[config.mk]
export PLATFORM = ihp-sg13g2
export DESIGN_NAME = color_overlay_pipe_flat
export DESIGN_NICKNAME = d
export VERILOG_FILES = /design/src/rtl/color_overlay_pipe_if.sv /design/src/rtl/color_overlay_pipe.sv /design/src/flat_wrapper.sv
export SDC_FILE = /design/constraint.sdc
export NUM_CORES = 1
export LEC_CHECK = 0
export BUFFER_PORTS_ARGS = -buffer_cell sg13g2_buf_2
export CORE_MARGIN = 20
export CORE_UTILIZATION = 50
export CTS_BUF_LIST = sg13g2_buf_8
export CTS_CLUSTER_SIZE = 5
export DETAILED_ROUTE_END_ITERATION = 16
export PLACE_DENSITY = 0.74
export SYNTH_ARGS = -nofsm -noshare
export SYNTH_HDL_FRONTEND = slang
export SYNTH_SLANG_ARGS = --single-unit
export TNS_END_PERCENT = 100
[constraint.sdc]
create_clock -name clk -period 1.3 [get_ports clk]
set_clock_uncertainty 0.1 [all_clocks]
set_input_delay 0.13 -clock clk [delete_from_list [all_inputs] [get_ports clk]]
set_output_delay 0.13 -clock clk [all_outputs]
set_load 0.01 [all_outputs]
[src/rtl/color_overlay_pipe_if.sv]
// color_overlay_pipe_if
// Pixel stream bundle between the colour detectors, the overlay stage and
// the VGA output mux.
//   master : the pixel source (drives pixel_in, class_hit, in_valid, frame_start)
//   slave  : the overlay stage (drives vga_pixel, binarized_pixel, class_any,
//            class_idx, out_valid)
interface color_overlay_pipe_if #(
   parameter int NUM_CLASSES = 2,
   parameter int PIXEL_W     = 24,
   parameter int IDX_W       = 3
);
   logic [PIXEL_W-1:0]     pixel_in;
   logic [NUM_CLASSES-1:0] class_hit;
   logic                   in_valid;
   logic                   frame_start;

   logic [PIXEL_W-1:0]     vga_pixel;
   logic                   binarized_pixel;
   logic                   class_any;
   logic [IDX_W-1:0]       class_idx;
   logic                   out_valid;

   modport master (
      output pixel_in, class_hit, in_valid, frame_start,
      input  vga_pixel, binarized_pixel, class_any, class_idx, out_valid
   );

   modport slave (
      input  pixel_in, class_hit, in_valid, frame_start,
      output vga_pixel, binarized_pixel, class_any, class_idx, out_valid
   );
endinterface

[src/rtl/color_overlay_pipe.sv]
// color_overlay_pipe
// Colour-class overlay stage. Resolves the priority of per-pixel class hits
// (bit 0 wins), substitutes a programmable palette colour according to the
// frame-synchronous mode, and produces a binarized mask for one selectable
// class. Latency is two cycles from acceptance to out_valid.
//
// Ports:
//   clk, reset_n        system clock, asynchronous active-low reset
//   px (slave)          pixel stream in / processed pixel out
//   mode, bin_sel       overlay mode and mask class, captured on frame_start
//   cfg_we/addr/data    palette write port
//   class_count         last completed frame's per-class hit counts
//   counts_valid        one-cycle pulse when class_count updates
//
// Optional feature: define OVERLAY_STATS_EN to build the per-class
// frame hit counters; otherwise class_count and counts_valid are tied to 0.
module color_overlay_pipe #(
   parameter int NUM_CLASSES = 2,
   parameter int PIXEL_W     = 24,
   parameter int CNT_W       = 20,
   parameter int IDX_W       = 3
) (
   input  logic                         clk,
   input  logic                         reset_n,
   color_overlay_pipe_if.slave          px,
   input  logic [1:0]                   mode,
   input  logic [IDX_W-1:0]             bin_sel,
   input  logic                         cfg_we,
   input  logic [IDX_W-1:0]             cfg_addr,
   input  logic [PIXEL_W-1:0]           cfg_data,
   output logic [NUM_CLASSES*CNT_W-1:0] class_count,
   output logic                         counts_valid
);

   function automatic logic [PIXEL_W-1:0] pal_default(input int k);
      case (k)
         0:       return PIXEL_W'(24'h0000FF);
         1:       return PIXEL_W'(24'h00FF00);
         default: return '1;
      endcase
   endfunction

   logic [PIXEL_W-1:0] palette [NUM_CLASSES];
   logic [1:0]         mode_sh;
   logic [IDX_W-1:0]   bin_sh;

   // acceptance-edge decode
   logic [1:0]         mode_eff;
   logic [IDX_W-1:0]   bin_eff;
   logic [IDX_W-1:0]   idx_c;
   logic               any_c;
   logic               bin_c;
   logic [PIXEL_W-1:0] pal_c;

   // stage 1
   logic               s1_valid;
   logic [PIXEL_W-1:0] s1_pix;
   logic [PIXEL_W-1:0] s1_pal;
   logic               s1_any;
   logic [IDX_W-1:0]   s1_idx;
   logic               s1_bin;
   logic [1:0]         s1_mode;

   // stage 2
   logic               s2_valid;
   logic [PIXEL_W-1:0] s2_pix;
   logic               s2_any;
   logic [IDX_W-1:0]   s2_idx;
   logic               s2_bin;
   logic [PIXEL_W-1:0] sel_pix;

   always_comb begin
      // a frame_start pixel already uses the newly captured mode/bin_sel
      mode_eff = px.frame_start ? mode : mode_sh;
      bin_eff  = px.frame_start ? bin_sel : bin_sh;
      any_c    = |px.class_hit;
      idx_c    = '0;
      for (int k = NUM_CLASSES - 1; k >= 0; k--) begin
         if (px.class_hit[k]) idx_c = IDX_W'(k);
      end
      // out-of-range bin_sel matches no class and yields 0
      bin_c = 1'b0;
      for (int k = 0; k < NUM_CLASSES; k++) begin
         if (bin_eff == IDX_W'(k)) bin_c = px.class_hit[k];
      end
      // palette colour is frozen at acceptance; a write on the same edge
      // is forwarded so the accepted pixel sees the new colour
      pal_c = '0;
      for (int k = 0; k < NUM_CLASSES; k++) begin
         if (idx_c == IDX_W'(k)) begin
            pal_c = (cfg_we && cfg_addr == IDX_W'(k)) ? cfg_data : palette[k];
         end
      end
   end

   always_ff @(posedge clk or negedge reset_n) begin
      if (!reset_n) begin
         for (int k = 0; k < NUM_CLASSES; k++) palette[k] <= pal_default(k);
         mode_sh  <= 2'd1;
         bin_sh   <= '0;
         s1_valid <= 1'b0;
         s1_pix   <= '0;
         s1_pal   <= '0;
         s1_any   <= 1'b0;
         s1_idx   <= '0;
         s1_bin   <= 1'b0;
         s1_mode  <= 2'd1;
      end else begin
         for (int k = 0; k < NUM_CLASSES; k++) begin
            if (cfg_we && cfg_addr == IDX_W'(k)) palette[k] <= cfg_data;
         end
         if (px.in_valid && px.frame_start) begin
            mode_sh <= mode;
            bin_sh  <= bin_sel;
         end
         s1_valid <= px.in_valid;
         if (px.in_valid) begin
            s1_pix  <= px.pixel_in;
            s1_pal  <= pal_c;
            s1_any  <= any_c;
            s1_idx  <= idx_c;
            s1_bin  <= bin_c;
            s1_mode <= mode_eff;
         end
      end
   end

   always_comb begin
      case (s1_mode)
         2'd0:    sel_pix = s1_pix;
         2'd1:    sel_pix = s1_any ? s1_pal : s1_pix;
         2'd2:    sel_pix = s1_any ? {PIXEL_W{1'b1}} : {PIXEL_W{1'b0}};
         default: sel_pix = s1_any ? s1_pal : {PIXEL_W{1'b0}};
      endcase
   end

   always_ff @(posedge clk or negedge reset_n) begin
      if (!reset_n) begin
         s2_valid           <= 1'b0;
         s2_pix             <= '0;
         s2_any             <= 1'b0;
         s2_idx             <= '0;
         s2_bin             <= 1'b0;
         px.out_valid       <= 1'b0;
         px.vga_pixel       <= '0;
         px.class_any       <= 1'b0;
         px.class_idx       <= '0;
         px.binarized_pixel <= 1'b0;
      end else begin
         s2_valid <= s1_valid;
         if (s1_valid) begin
            s2_pix <= sel_pix;
            s2_any <= s1_any;
            s2_idx <= s1_idx;
            s2_bin <= s1_bin;
         end
         // outputs hold their last value across gaps
         px.out_valid <= s2_valid;
         if (s2_valid) begin
            px.vga_pixel       <= s2_pix;
            px.class_any       <= s2_any;
            px.class_idx       <= s2_idx;
            px.binarized_pixel <= s2_bin;
         end
      end
   end

`ifdef OVERLAY_STATS_EN
   logic [CNT_W-1:0] ctr [NUM_CLASSES];

   always_ff @(posedge clk or negedge reset_n) begin
      if (!reset_n) begin
         for (int k = 0; k < NUM_CLASSES; k++) ctr[k] <= '0;
         class_count  <= '0;
         counts_valid <= 1'b0;
      end else begin
         counts_valid <= 1'b0;
         if (px.in_valid) begin
            if (px.frame_start) begin
               // publish the finished frame; the new frame starts with
               // this pixel's own hits
               counts_valid <= 1'b1;
               for (int k = 0; k < NUM_CLASSES; k++) begin
                  class_count[k*CNT_W +: CNT_W] <= ctr[k];
                  ctr[k] <= {{(CNT_W-1){1'b0}}, px.class_hit[k]};
               end
            end else begin
               for (int k = 0; k < NUM_CLASSES; k++) begin
                  if (px.class_hit[k] && ctr[k] != {CNT_W{1'b1}}) ctr[k] <= ctr[k] + 1'b1;
               end
            end
         end
      end
   end
`else
   assign class_count  = '0;
   assign counts_valid = 1'b0;
`endif

endmodule
[src/flat_wrapper.sv]
// flat-port wrapper written by rule: the top's interface ports become plain ports
module color_overlay_pipe_flat 
#(
   parameter int NUM_CLASSES = 2,
   parameter int PIXEL_W     = 24,
   parameter int CNT_W       = 20,
   parameter int IDX_W       = 3
)
  (clk, reset_n, mode, bin_sel, cfg_we, cfg_addr, cfg_data, class_count, counts_valid, px_pixel_in, px_class_hit, px_in_valid, px_frame_start, px_vga_pixel, px_binarized_pixel, px_class_any, px_class_idx, px_out_valid);
  color_overlay_pipe_if #(.NUM_CLASSES(NUM_CLASSES), .PIXEL_W(PIXEL_W), .IDX_W(IDX_W)) px_i ();
  input  logic clk;
  input  logic reset_n;
  input  logic [1:0] mode;
  input  logic [IDX_W-1:0] bin_sel;
  input  logic cfg_we;
  input  logic [IDX_W-1:0] cfg_addr;
  input  logic [PIXEL_W-1:0] cfg_data;
  output logic [NUM_CLASSES*CNT_W-1:0] class_count;
  output logic counts_valid;
  input wire logic [$bits(px_i.pixel_in)-1:0] px_pixel_in;
  input wire logic [$bits(px_i.class_hit)-1:0] px_class_hit;
  input wire logic [$bits(px_i.in_valid)-1:0] px_in_valid;
  input wire logic [$bits(px_i.frame_start)-1:0] px_frame_start;
  output wire logic [$bits(px_i.vga_pixel)-1:0] px_vga_pixel;
  output wire logic [$bits(px_i.binarized_pixel)-1:0] px_binarized_pixel;
  output wire logic [$bits(px_i.class_any)-1:0] px_class_any;
  output wire logic [$bits(px_i.class_idx)-1:0] px_class_idx;
  output wire logic [$bits(px_i.out_valid)-1:0] px_out_valid;
  assign px_i.pixel_in = px_pixel_in;
  assign px_i.class_hit = px_class_hit;
  assign px_i.in_valid = px_in_valid;
  assign px_i.frame_start = px_frame_start;
  assign px_vga_pixel = px_i.vga_pixel;
  assign px_binarized_pixel = px_i.binarized_pixel;
  assign px_class_any = px_i.class_any;
  assign px_class_idx = px_i.class_idx;
  assign px_out_valid = px_i.out_valid;
  color_overlay_pipe #(.NUM_CLASSES(NUM_CLASSES), .PIXEL_W(PIXEL_W), .CNT_W(CNT_W), .IDX_W(IDX_W)) u_core (.clk(clk), .reset_n(reset_n), .px(px_i), .mode(mode), .bin_sel(bin_sel), .cfg_we(cfg_we), .cfg_addr(cfg_addr), .cfg_data(cfg_data), .class_count(class_count), .counts_valid(counts_valid));
endmodule
Word-level counts from Yosys, hierarchy flattened
Index checks and enable logic that the tools add are counted.
{"block": "word_totals", "reg_bits": 169, "latch_bits": 0, "mem_bits_rw": 0, "romBits": 0, "inputBits": 63, "out_inout_bits": 71, "elab_cells": 48, "n_memories": 0}
{"block": "classes", "addsub": 0, "multipliers": 0, "div": 0, "n_lt_le_gt_ge": 0, "n_eq_ne": 5, "shift": 0, "muxes": 14, "n_bitwise": 0, "n_reduce_logical": 8}
{"op": "24-bit two-way mux", "n": 7}
{"op": "24-bit case mux with 3 select lines", "n": 1}
{"op": "3-bit by 1-bit equality test with 1-bit output, second input constant", "n": 3}
{"op": "3-bit zero test", "n": 3}
{"op": "3-bit two-way mux", "n": 2}
{"op": "1-bit logical AND", "n": 3}
{"op": "1-bit two-way mux", "n": 3}
{"op": "2-bit by 1-bit equality test with 1-bit output, second input constant", "n": 1}
{"op": "2-bit equality test, second input constant", "n": 1}
{"op": "2-bit zero test", "n": 1}
{"op": "2-bit two-way mux", "n": 1}
{"op": "2-bit OR reduction", "n": 1}

Logic depth before layout (Yosys ltp)
Gate-level depths: netlist of run 1.
{"block": "logic_depth", "ltp_word": 5, "ltp_mapped": 6, "depth_no_buf": 4}

Least setup slack after synthesis of run 1
Ideal clock, no wire load.
{"block": "synth_path", "kind": "input -> register", "start": "input px_class_hit[1]", "end": "register u_core.s1_pal[19]", "setup_time_ns": 0.133, "arrival_time_ns": 0.831, "required_time_ns": 1.067, "slack_ns": 0.236, "cell_stages": 6, "n_path_buf": 2, "cell_sequence": "nor2b_2 -> buf_8 -> xnor2_1 -> and2_1 -> buf_8 -> a221oi_1"}
{"block": "synth_via", "elab_chain_len": 5, "elab_cells_between_ends": 6, "classes_between": "eq/ne (1); mux (4); reduce/logical (1)"}
{"item": "start: declaration", "line": "flat_wrapper.sv:21", "source": "input wire logic [$bits(px_i.class_hit)-1:0] px_class_hit;"}
{"item": "1-bit two-way mux *", "line": "color_overlay_pipe.sv:79", "source": "if (px.class_hit[k]) idx_c = IDX_W'(k);"}
{"item": "3-bit two-way mux *", "line": "color_overlay_pipe.sv:79"}
{"item": "3-bit zero test", "line": "color_overlay_pipe.sv:90", "source": "if (idx_c == IDX_W'(k)) begin"}
{"item": "24-bit two-way mux", "line": "color_overlay_pipe.sv:90"}
{"item": "24-bit two-way mux *", "line": "color_overlay_pipe.sv:90"}
{"item": "end signal: assignment", "line": "color_overlay_pipe.sv:119", "source": "s1_pal <= pal_c;"}
{"item": "end: declaration", "line": "color_overlay_pipe.sv:58", "source": "logic [PIXEL_W-1:0] s1_pal;"}
Every way passes the cells marked *; elsewhere a longest branch is shown, timed or not.
A chain may end at the register's enable or synchronous reset.

Worst setup path in the final report of run 1
{"block": "layout_path", "start": "input px_class_hit[1]", "end": "register u_core.s1_pal[3]"}
The elaborated chain is that of the path after synthesis.

==> reports/results.txt, run 1 <==
CTS tree - built
Largest fanout on the critical path - 8
Failing checks - fanout limit
Fin worst setup slack - 67.6 ps
Net Sw Power - 2.52 mW
Net Sw Frac - 18.2%
Slew Viols, Final - 0
Worst vdd ir - 12.8 mV
Outcome - finished, violations left
Pre-CTS setup slack - 82.5 ps
Launch point of the worst path - px_class_hit[1]
Grt ovf - 0
Yosys warning count - 1
Slowest library cell on the worst path - dlygate4sd3_1
Clk network pwr share - 30.6%
#FFs+latches synth - 163
Worst Path Required - 1380 ps
Ratio of cells with drive above 1 in the final layout - 17.3%
First-pass DRT Iterations - 5
Worst hold-check path type - primary input to flop
Int Pwr - 11.3 mW
Crit start category - primary input
Final net count - 1057
Diodes inserted - 0
Vias per cell - 6.04
Commonest non-fill, non-tap cell in the layout - dfrbpq_1
Clock Sinks - 163
WL Metal3 - 12700 um
Boundary pin count - 134
Kind of critical path - primary input to flop
DR iter-0 viols - 342
Number of global-route vias before repair - 6329
Post-DRT Antenna Nets - 0
CTS H-tree depth - 5
Max capacitance violation total - 0
Clk slew on worst S/H paths - 30 ps
WL per Instance - 27.5 um
Fmax - 811 MHz
Tap Cells - 0
Max stage delay on crit path - 350 ps
Pin count of the biggest net entering global routing - 17
Cell repeated most along the worst path - buf_2
Initial Utilization - 51.9%
Crit. End Element - flop
Slew headroom - 88.6%
Synthesized area - 13500 um2
Average cell area after synthesis - 18.2 um2
Top_reg_cell synth - dfrbpq_1
Sequential share of the synthesized area - 59.2%
Final critical-path share of the clock period - 94.8%
FP Rows - 42
Die Y - 204 um
Final wirelength - 27400 um
Via count - 6010
Die area - 41700 um2
Seq pwr share - 58.6%
Root Driver - buf_8
Fin crit period - 1230 ps
WL Metal2 - 13700 um
Comb pwr share - 10.8%
Core region area - 26000 um2
CTS Buf Count - 49
Hpwl dp - 20700 um
Quantity of I/O buffers inserted on ports - 90
Maximum root-to-sink buffer count - 3
Leak - 698 nW
Worst path cell trace - dlygate4sd3_1 > buf_2 > nor2b_2 > buf_2 > buf_1 > buf_2 > nor3_1 > a22oi_1 > nand3_1
Worst path arrival time - 1310 ps
Gr usage total - 8.80%
Hold Startpoint - cfg_addr[2]
Endpoints failing hold - 0
Setup Viol. Count Final - 0
Die span in x - 204 um
Initial antenna violation count - 0
Pins over their fanout limit - 1
First-pass GRT wire length - 42800 um
Most frequent cells in the layout - 163 x dfrbpq_1, 112 x buf_2, 85 x o21ai_1
DRC - 0
Area growth syn-to-layout - 24.8%
Setup TNS - 0 ps
Worst skew pair latency - 310 ps
Worst r2r src - u_core.s1_any$_DFFE_PN0P_
Synth cell types - 29
Least-Margin Pin Slew - 286 ps
Pwr Density - 822 nW/um2
Unrepaired setup endpoints after global routing - false
Final Wtd Congestion - 0.567
Synth Instances - 740
Metal4 wire len - 851 um
[power groups by stage]
stage	Combinational [mW]	Sequential (mW)	Clock, mW
2_1_floorplan	0.825	8.08	0
3_3_place_gp	1.32	8.13	0
3_5_place_dp	1.37	8.16	0
4_1_cts	1.48	8.11	4.25
5_1_grt	1.66	8.17	4.48
6_report	1.50	8.10	4.24
[final timing paths]
kind / end / slack, ps / depth (start not counted)
setup / recovery: u_core.s1_pal[3]$_DFFE_PN0P_ / 70 / 9
hold / removal: u_core.s1_pal[23]$_DFFE_PN0P_ / 20 / 4
setup reg to reg: u_core.s2_pix[17]$_DFFE_PN0P_ / 160 / 6
hold reg to reg: u_core.palette[21]$_DFF_PN0_ / 180 / 2
max in group asynchronous: u_core.s2_idx[0]$_DFFE_PN0P_ / 610 / 3
min in group asynchronous: u_core.s1_pal[7]$_DFFE_PN0P_ / 40 / 1
[routing by layer]
layer | vias up | GRT usage, % | share of wire, %
Metal5 | - | 0 | 0.11
Metal3 | 152 | 14.6 | 47
Metal1 | 3079 | - | -
Metal2 | 2774 | 21.2 | 50
Metal4 | 5 | 0.0845 | 3.1
[flip-flops by register name, indices dropped and copies added, names as in the netlist, 2 cells and up]
signal and count:
u_core.s2_pix 24, u_core.palette 48, u_core.bin_sh 3, u_core.mode_sh 2, u_core.px.vga_pixel 24, u_core.s1_mode 2
u_core.s1_pix 24, u_core.s1_pal 24
[metrics by stage]
step / cell area (um2) / utilization (%) / hold slack, ps / power (mW) / cells
floorplan: 13800 / - / 62.2 / 8.91 / 782
detailed placement: 14800 / 56.8 / 177 / 9.53 / 888
global placement: 14800 / 56.8 / 172 / 9.46 / 888
finish: 16800 / 64.8 / 24.6 / 13.8 / 995
CTS: 16800 / 64.8 / 3.74 / 13.8 / 995
global route: 16800 / 64.8 / 11.5 / 14.3 / 995
[critical path: cells and delay by family]
family,cells,cell delay (ps)
AO/OA/AOI/OAI,1,90
buffers and inverters,5,820
AND/OR/NAND/NOR,3,270
[cell families (layout without fill, tap and decap cells)]
| family | after synthesis | count (layout) | synth area share [%] |
|---|---|---|---|
| AO/OA/AOI/OAI | 144 | 144 | 10.4 |
| XOR/XNOR | 1 | 1 | 0.108 |
| buffers and inverters | 141 | 354 | 7.83 |
| flip-flops | 163 | 163 | 59.2 |
| multiplexers | 54 | 54 | 7.26 |
| other | 1 | 43 | 0.0538 |
| AND/OR/NAND/NOR | 236 | 236 | 15.1 |
[Yosys cell counts, types with 3 or more instances]
cell type	n	share of area [%]
buf_1	86	4.6
mux2_1	54	7.3
or2_1	17	1.1
o21ai_1	85	5.7
nand4_1	16	1.3
dfrbpq_1	163	59
buf_8	3	0.52
nand3b_1	10	0.94
nand2_1	59	3.2
and3_1	9	0.85
a22oi_1	16	1.3
a21oi_1	27	1.8
inv_1	43	1.7
nor3_1	32	2.2
nand2b_1	10	0.67
a221oi_1	8	0.86
nor2_1	59	3.2
buf_2	7	0.47
nand3_1	19	1.3
a21o_1	8	0.75
[what timing repair did]
item,CTS,global route
setup buffers,0,0
resized for setup,0,2
hold buffers,55,0
endpoints found under the hold margin,100,0
setup endpoints to repair,0,6
[area by class of cell]
type / instances / area, um2
inverter: 44 / 252
sequential: 163 / 7990
clock buffer: 49 / 1160
clock inverter: 3 / 16.3
tie: 43 / 312
fill: 1253 / 9150
multi-input combinational: 435 / 4450
timing repair buffer: 258 / 2670
Note: power is estimated with default switching activity, not from simulation.
==> inputs of run 2 (changes only) <==
--- a/config.mk
+++ b/config.mk
@@ -5,13 +5,13 @@
 export SDC_FILE = /design/constraint.sdc
 export NUM_CORES = 1
 export LEC_CHECK = 0
-export BUFFER_PORTS_ARGS = -buffer_cell sg13g2_buf_2
 export CORE_MARGIN = 20
 export CORE_UTILIZATION = 50
 export CTS_BUF_LIST = sg13g2_buf_8
 export CTS_CLUSTER_SIZE = 5
 export DETAILED_ROUTE_END_ITERATION = 16
-export PLACE_DENSITY = 0.74
+export DONT_BUFFER_PORTS = 1
+export PLACE_DENSITY = 0.68
 export SYNTH_ARGS = -nofsm -noshare
 export SYNTH_HDL_FRONTEND = slang
 export SYNTH_SLANG_ARGS = --single-unit
==> run 2 against run 1 <==
The run ends with hold timing, fanout limit unresolved. Largest power group unchanged. Highest routed layer unchanged. Core utilization increased by 0.19 points. Sequential share of layout area shrank 0.14 points. Largest cell class unchanged. First-iteration DRC count down 11%. Die area is the same.
==> reports/results.txt, run 2 (synthesis results as in run 1) <==
Final critical-path share of the clock period - 97.7% (+2.9 points)
Kind of critical path - primary input to flop
Gr usage total - 8.77% (-0.030 points)
WL per Instance - 29.6 um (+7.6%)
Endpoints failing hold - 69 (+69)
Initial antenna violation count - 0 (unchanged)
Grt ovf - 0 (unchanged)
Final Wtd Congestion - 0.552 (-2.6%)
Fillers - 1194 (-4.7%)
Largest fanout on the critical path - 1 (-7)
Ratio of cells with drive above 1 in the final layout - 6.73% (-11 points)
Pin count of the biggest net entering global routing - 150 (+133)
DR iter-0 viols - 305 (-11%)
Clk network pwr share - 30.8% (+0.2 points)
Fin crit period - 1270 ps (+37.7 ps)
Core region area - 26000 um2 (unchanged)
Boundary pin count - 134 (unchanged)
Least-Margin Pin Slew - 262 ps (-24.4 ps)
Highest routed layer - Metal5
Fmax - 787 MHz (-3.0%)
Unrepaired setup endpoints after global routing - false
Max capacitance violation total - 0 (unchanged)
FF/Latch Area - 7990 um2 (unchanged)
Pwr Density - 811 nW/um2 (-1.3%)
Seq pwr share - 59.7% (+1.1 points)
Worst skew pair latency - 300 ps (about the same)
Die span in x - 204 um (unchanged)
WL Metal2 - 13900 um (+1.4%)
Worst hold-check path type - primary input to async pin
Diodes inserted - 0 (unchanged)
Post-DRT Antenna Nets - 0 (unchanged)
Multi-input logic area - 4450 um2 (unchanged)
Leak - 716 nW (+2.6%)
Most frequent cells in the layout - 163 x dfrbpq_1, 127 x dlygate4sd3_1, 85 x o21ai_1
Number of global-route vias before repair - 6081 (-3.9%)
Slew headroom - 89.6% (+0.97 points)
Maximum root-to-sink buffer count - 3 (unchanged)
Vias per cell - 6.25 (+3.5%)
Launch point of the worst path - px_pixel_in[18]
Worst Path Required - 1380 ps (about the same)
Die Y - 204 um (unchanged)
Clk slew on worst S/H paths - 30 ps (about the same)
DRC - 0 (unchanged)
CTS Buf Count - 49 (unchanged)
Net Sw Power - 2.40 mW (-4.9%)
Failing checks - hold timing, fanout limit
Setup Viol. Count Final - 0 (unchanged)
Final net count - 998 (-5.6%)
First-pass DRT Iterations - 5 (unchanged)
Pins over their fanout limit - 1 (unchanged)
Die area - 41700 um2 (unchanged)
CTS H-tree depth - 5 (unchanged)
Reg with most FFs - u_core.palette
Area growth syn-to-layout - 25.1%
Worst vdd ir - 7.89 mV (-38%)
Quantity of I/O buffers inserted on ports - 0 (-100%)
Max reg flops - 48 (unchanged)
First-pass GRT wire length - 42600 um (-0.66%)
Clock Sinks - 163 (unchanged)
Initial Utilization - 51.9% (unchanged)
Crit. End Element - flop
Int Pwr - 11.3 mW (-0.14%)
Final wirelength - 27700 um (+1.2%)
Via count - 5849 (-2.7%)
FP Rows - 42 (unchanged)
WL Metal3 - 13000 um (+2.3%)
Root Driver - buf_8
Metal4 wire len - 699 um (-18%)
Crit start category - primary input
Outcome - finished, violations left
Tap Cells - 0 (unchanged)
Slew Viols, Final - 0 (unchanged)
Hold slack - -132 ps (-157 ps)
CTS tree - built
Commonest non-fill, non-tap cell in the layout - dfrbpq_1
Worst path arrival time - 1350 ps (+40 ps)
Net Sw Frac - 17.5% (-0.71 points)
Worst r2r src - u_core.bin_sh[0]$_DFFE_PN0P_
Setup TNS - 0 ps (unchanged)
Comb pwr share - 9.5% (-1.3 points)
Hpwl dp - 18200 um (-12%)
==> run 2: timing repair <==
| item | CTS | global route |
|---|---|---|
| gates resized for setup | 0 | 1 |
| endpoints found under the setup margin | 0 | 8 |
| hold buffers | 133 | 2 |
| endpoints found under the hold margin | 122 | 13 |
| setup buffers | 0 | 1 |
==> run 2: layout make-up <==
cell class / count / area share (%)
multi-input cells: 435 / 26.3
clock buffers: 49 / 6.85
inverters: 44 / 1.49
clock inverters: 3 / 0.0967
tie cells: 43 / 1.85
repair buffers: 199 / 16.1
flip-flops and latches: 163 / 47.3
==> run 2: final timing paths <==
check                                                end  slack (ps)  cells past startpoint
setup / recovery           u_core.s1_pix[18]$_DFFE_PN0P_          30                      5
hold / removal              u_core.s1_pal[8]$_DFFE_PN0P_        -130                      0
setup reg to reg               u_core.s1_bin$_DFFE_PN0P_         130                      5
hold reg to reg             u_core.palette[16]$_DFF_PN0_         180                      2
max in group asynchronous   u_core.palette[40]$_DFF_PN0_         600                      2
min in group clk           u_core.s1_pal[23]$_DFFE_PN0P_         -20                      3
==> run 2: per-layer routing <==
layer   GRT usage, %  vias to the layer above
Metal1             -                     2961
Metal2          21.1                     2719
Metal3          14.7                      159
Metal4             0                       10
Metal5             0                        -
==> run 2: stage by stage <==
step	power (mW)	cells	worst slack (ps)	util [%]	instance area (um2)
6_report	13.7	936	29.9	65.0	16900
4_1_cts	13.7	936	19.2	65.2	16900
3_5_place_dp	9.20	751	156	52.3	13600
3_3_place_gp	9.14	751	205	52.3	13600
2_1_floorplan	8.91	782	236	-	13800
5_1_grt	14.2	936	3.30	65.0	16900
==> run 2: power by group through the flow <==
stage                     sequential (mW)  combinational [mW]  clock [mW]
after floorplan                      8.08               0.825           0
after global placement               8.22               0.922           0
after detailed placement             8.24               0.960           0
after CTS                            8.19                1.28        4.27
after global routing                 8.25                1.44        4.47
final                                8.18                1.30        4.22
==> run 2: critical path, stage by stage <==
cell           delay (ps)
dlygate4sd3_1         350
nand2_1                60
dlygate4sd3_1         390
o21ai_1                40
dlygate4sd3_1         380
==> inputs of run 3 (changes only) <==
--- a/config.mk
+++ b/config.mk
@@ -5,6 +5,7 @@
 export SDC_FILE = /design/constraint.sdc
 export NUM_CORES = 1
 export LEC_CHECK = 0
+export CORE_ASPECT_RATIO = 0.6
 export CORE_MARGIN = 20
 export CORE_UTILIZATION = 50
 export CTS_BUF_LIST = sg13g2_buf_8
==> run 3 against run 2 <==
The run still ends with hold timing, fanout limit unresolved. Critical path depth stayed put. Flip-flop and latch count stayed put. Final cell count is 0.85% lower. Power is 0.53% higher. Largest cell class unchanged. Largest power group unchanged.
==> reports/results.txt, run 3 (synthesis results as in run 1) <==
Fmax - 781 MHz (-0.79%)
Largest fanout on the critical path - 1 (unchanged)
Maximum root-to-sink buffer count - 3 (unchanged)
Crit path max-delay family - buffers and inverters
Vias per cell - 6.29 (+0.66%)
Worst vdd ir - 10.2 mV (+29%)
Least-Margin Pin Slew - 310 ps (+47.8 ps)
Hold slack - -129 ps (+3.19 ps)
Max capacitance violation total - 0 (unchanged)
First-pass DRT Iterations - 4 (-1)
Hpwl dp - 19800 um (+8.9%)
Slew Viols, Final - 0 (unchanged)
Slew headroom - 87.6% (-1.9 points)
Launch point of the worst path - px_pixel_in[11]
Quantity of I/O buffers inserted on ports - 0 (unchanged)
DR iter-0 viols - 345 (+13%)
Final critical-path share of the clock period - 98.5% (+0.78 points)
Overall Power - 13.8 mW (+0.53%)
Area growth syn-to-layout - 23.4%
Fin crit period - 1280 ps (+10.1 ps)
Die area - 42200 um2 (+1.0%)
Kind of critical path - primary input to flop
Unrepaired setup endpoints after global routing - false
Clk slew on worst S/H paths - 30 ps (about the same)
Number of global-route vias before repair - 6239 (+2.6%)
Setup TNS - 0 ps (unchanged)
Setup Viol. Count Final - 0 (unchanged)
Crit. End Element - flop
Pwr Density - 827 nW/um2 (+2.0%)
CTS H-tree depth - 5 (unchanged)
Most frequent cells in the layout - 163 x dfrbpq_1, 110 x dlygate4sd3_1, 85 x o21ai_1
Worst skew pair latency - 300 ps (about the same)
Tap Cells - 0 (unchanged)
Leak - 698 nW (-2.5%)
Max reg flops - 48 (unchanged)
Reg with most FFs - u_core.palette
Slowest library cell on the worst path - dlygate4sd3_1
WL per Instance - 31.9 um (+7.6%)
Post-DRT Antenna Nets - 0 (unchanged)
Endpoints failing hold - 114 (+65%)
Failing checks - hold timing, fanout limit
Die Y - 167 um (-18%)
Outcome - finished, violations left
CTS tree - built
Root Driver - buf_8
Worst hold-check path type - primary input to async pin
DRC - 0 (unchanged)
FP Rows - 32 (-24%)
Worst path arrival time - 1360 ps (about the same)
Initial Utilization - 52.7% (+0.77 points)
Commonest non-fill, non-tap cell in the layout - dfrbpq_1
Worst path bufs/invs - 3 (unchanged)
Worst r2r src - u_core.s1_mode[0]$_DFFE_PN1P_
Final Wtd Congestion - 0.516 (-6.5%)
Core region area - 25600 um2 (-1.5%)
Crit start category - primary input
Pins over their fanout limit - 2 (+1)
CTS Buf Count - 49 (unchanged)
Via count - 5837 (-0.21%)
Max stage delay on crit path - 390 ps (about the same)
Initial antenna violation count - 0 (unchanged)
Diodes inserted - 0 (unchanged)
Worst Path Required - 1380 ps (about the same)
Pin count of the biggest net entering global routing - 164 (+9.3%)
Final wirelength - 29600 um (+6.7%)
Clock Sinks - 163 (unchanged)
Grt ovf - 0 (unchanged)
Final net count - 990 (-0.80%)
Die span in x - 252 um (+23%)
Cell repeated most along the worst path - dlygate4sd3_1
Gr usage total - 9.07% (+0.30 points)
Boundary pin count - 134 (unchanged)
First-pass GRT wire length - 45100 um (+6.0%)
Ratio of cells with drive above 1 in the final layout - 6.68% (-0.050 points)
Worst path cell trace - dlygate4sd3_1 > nand2_1 > dlygate4sd3_1 > o21ai_1 > dlygate4sd3_1
run 3: changes by cell type in the layout (fill, tap and decap cells not counted), sizes merged:
cell,previous run,this run
buf,120,129
dlygate4sd3,127,110
run 3: repair_timing:
action                     in CTS  in global routing
hold buffers                  111                  6
resized for setup               0                  2
hold endpoints to repair      163                 57
setup buffers                   0                  1
setup endpoints to repair       0                 16
run 3: worst reg2reg max path, stage by stage, from the launching register on:
cell and delay, ps:
dfrbpq_1 210, nand2b_1 110, buf_4 130, buf_1 170, nand2b_1 130, a21oi_1 80
nor2_1 70
run 3: worst paths after layout:
| path | depth (start not counted) | slack, ps | endpoint |
|---|---|---|---|
| max in group asynchronous | 2 | 550 | u_core.s1_pix[10]$_DFFE_PN0P_ |
| min in group clk | 2 | -30 | u_core.s1_pal[11]$_DFFE_PN0P_ |
| min reg2reg | 2 | 180 | u_core.palette[31]$_DFF_PN1_ |
| max | 5 | 20 | u_core.s1_pix[11]$_DFFE_PN0P_ |
| min | 0 | -130 | u_core.palette[39]$_DFF_PN0_ |
| max reg2reg | 6 | 190 | u_core.s2_pix[10]$_DFFE_PN0P_ |
run 3: routing by layer:
metal,up-vias,wire length (um),track usage [%]
Metal1,2941,-,-
Metal2,2773,15600,21.9
Metal3,121,13400,15.0
Metal4,2,578,0.166
Metal5,-,18,0
run 3: area by class of cell:
class	instances	area [um2]
flip-flops and latches	163	7990
tie cells	43	312
multi-input cells	435	4450
inverters	44	252
repair buffers	191	2480
clock buffers	49	1160
fillers	1180	8960
clock inverters	3	16.3
run 3: per-stage QoR:
step	utilization [%]	instance area [um2]	hold slack, ps	setup WS [ps]	cells
after floorplan	-	13800	62.2	236	782
after CTS	64.7	16600	-64.4	18.1	922
final	65.0	16600	-129	19.8	928
after global routing	65.0	16600	4.65	2.72	928
after global placement	53.0	13600	115	152	759
after detailed placement	53.0	13600	119	92.8	759
run 3: power by group:
| part | switching [mW] | total (mW) | internal (mW) |
|---|---|---|---|
| sequential | 0.383 | 8.19 | 7.81 |
| combinational | 0.610 | 1.31 | 0.697 |
| clock | 1.51 | 4.27 | 2.76 |
| total | 2.50 | 13.8 | 11.3 |
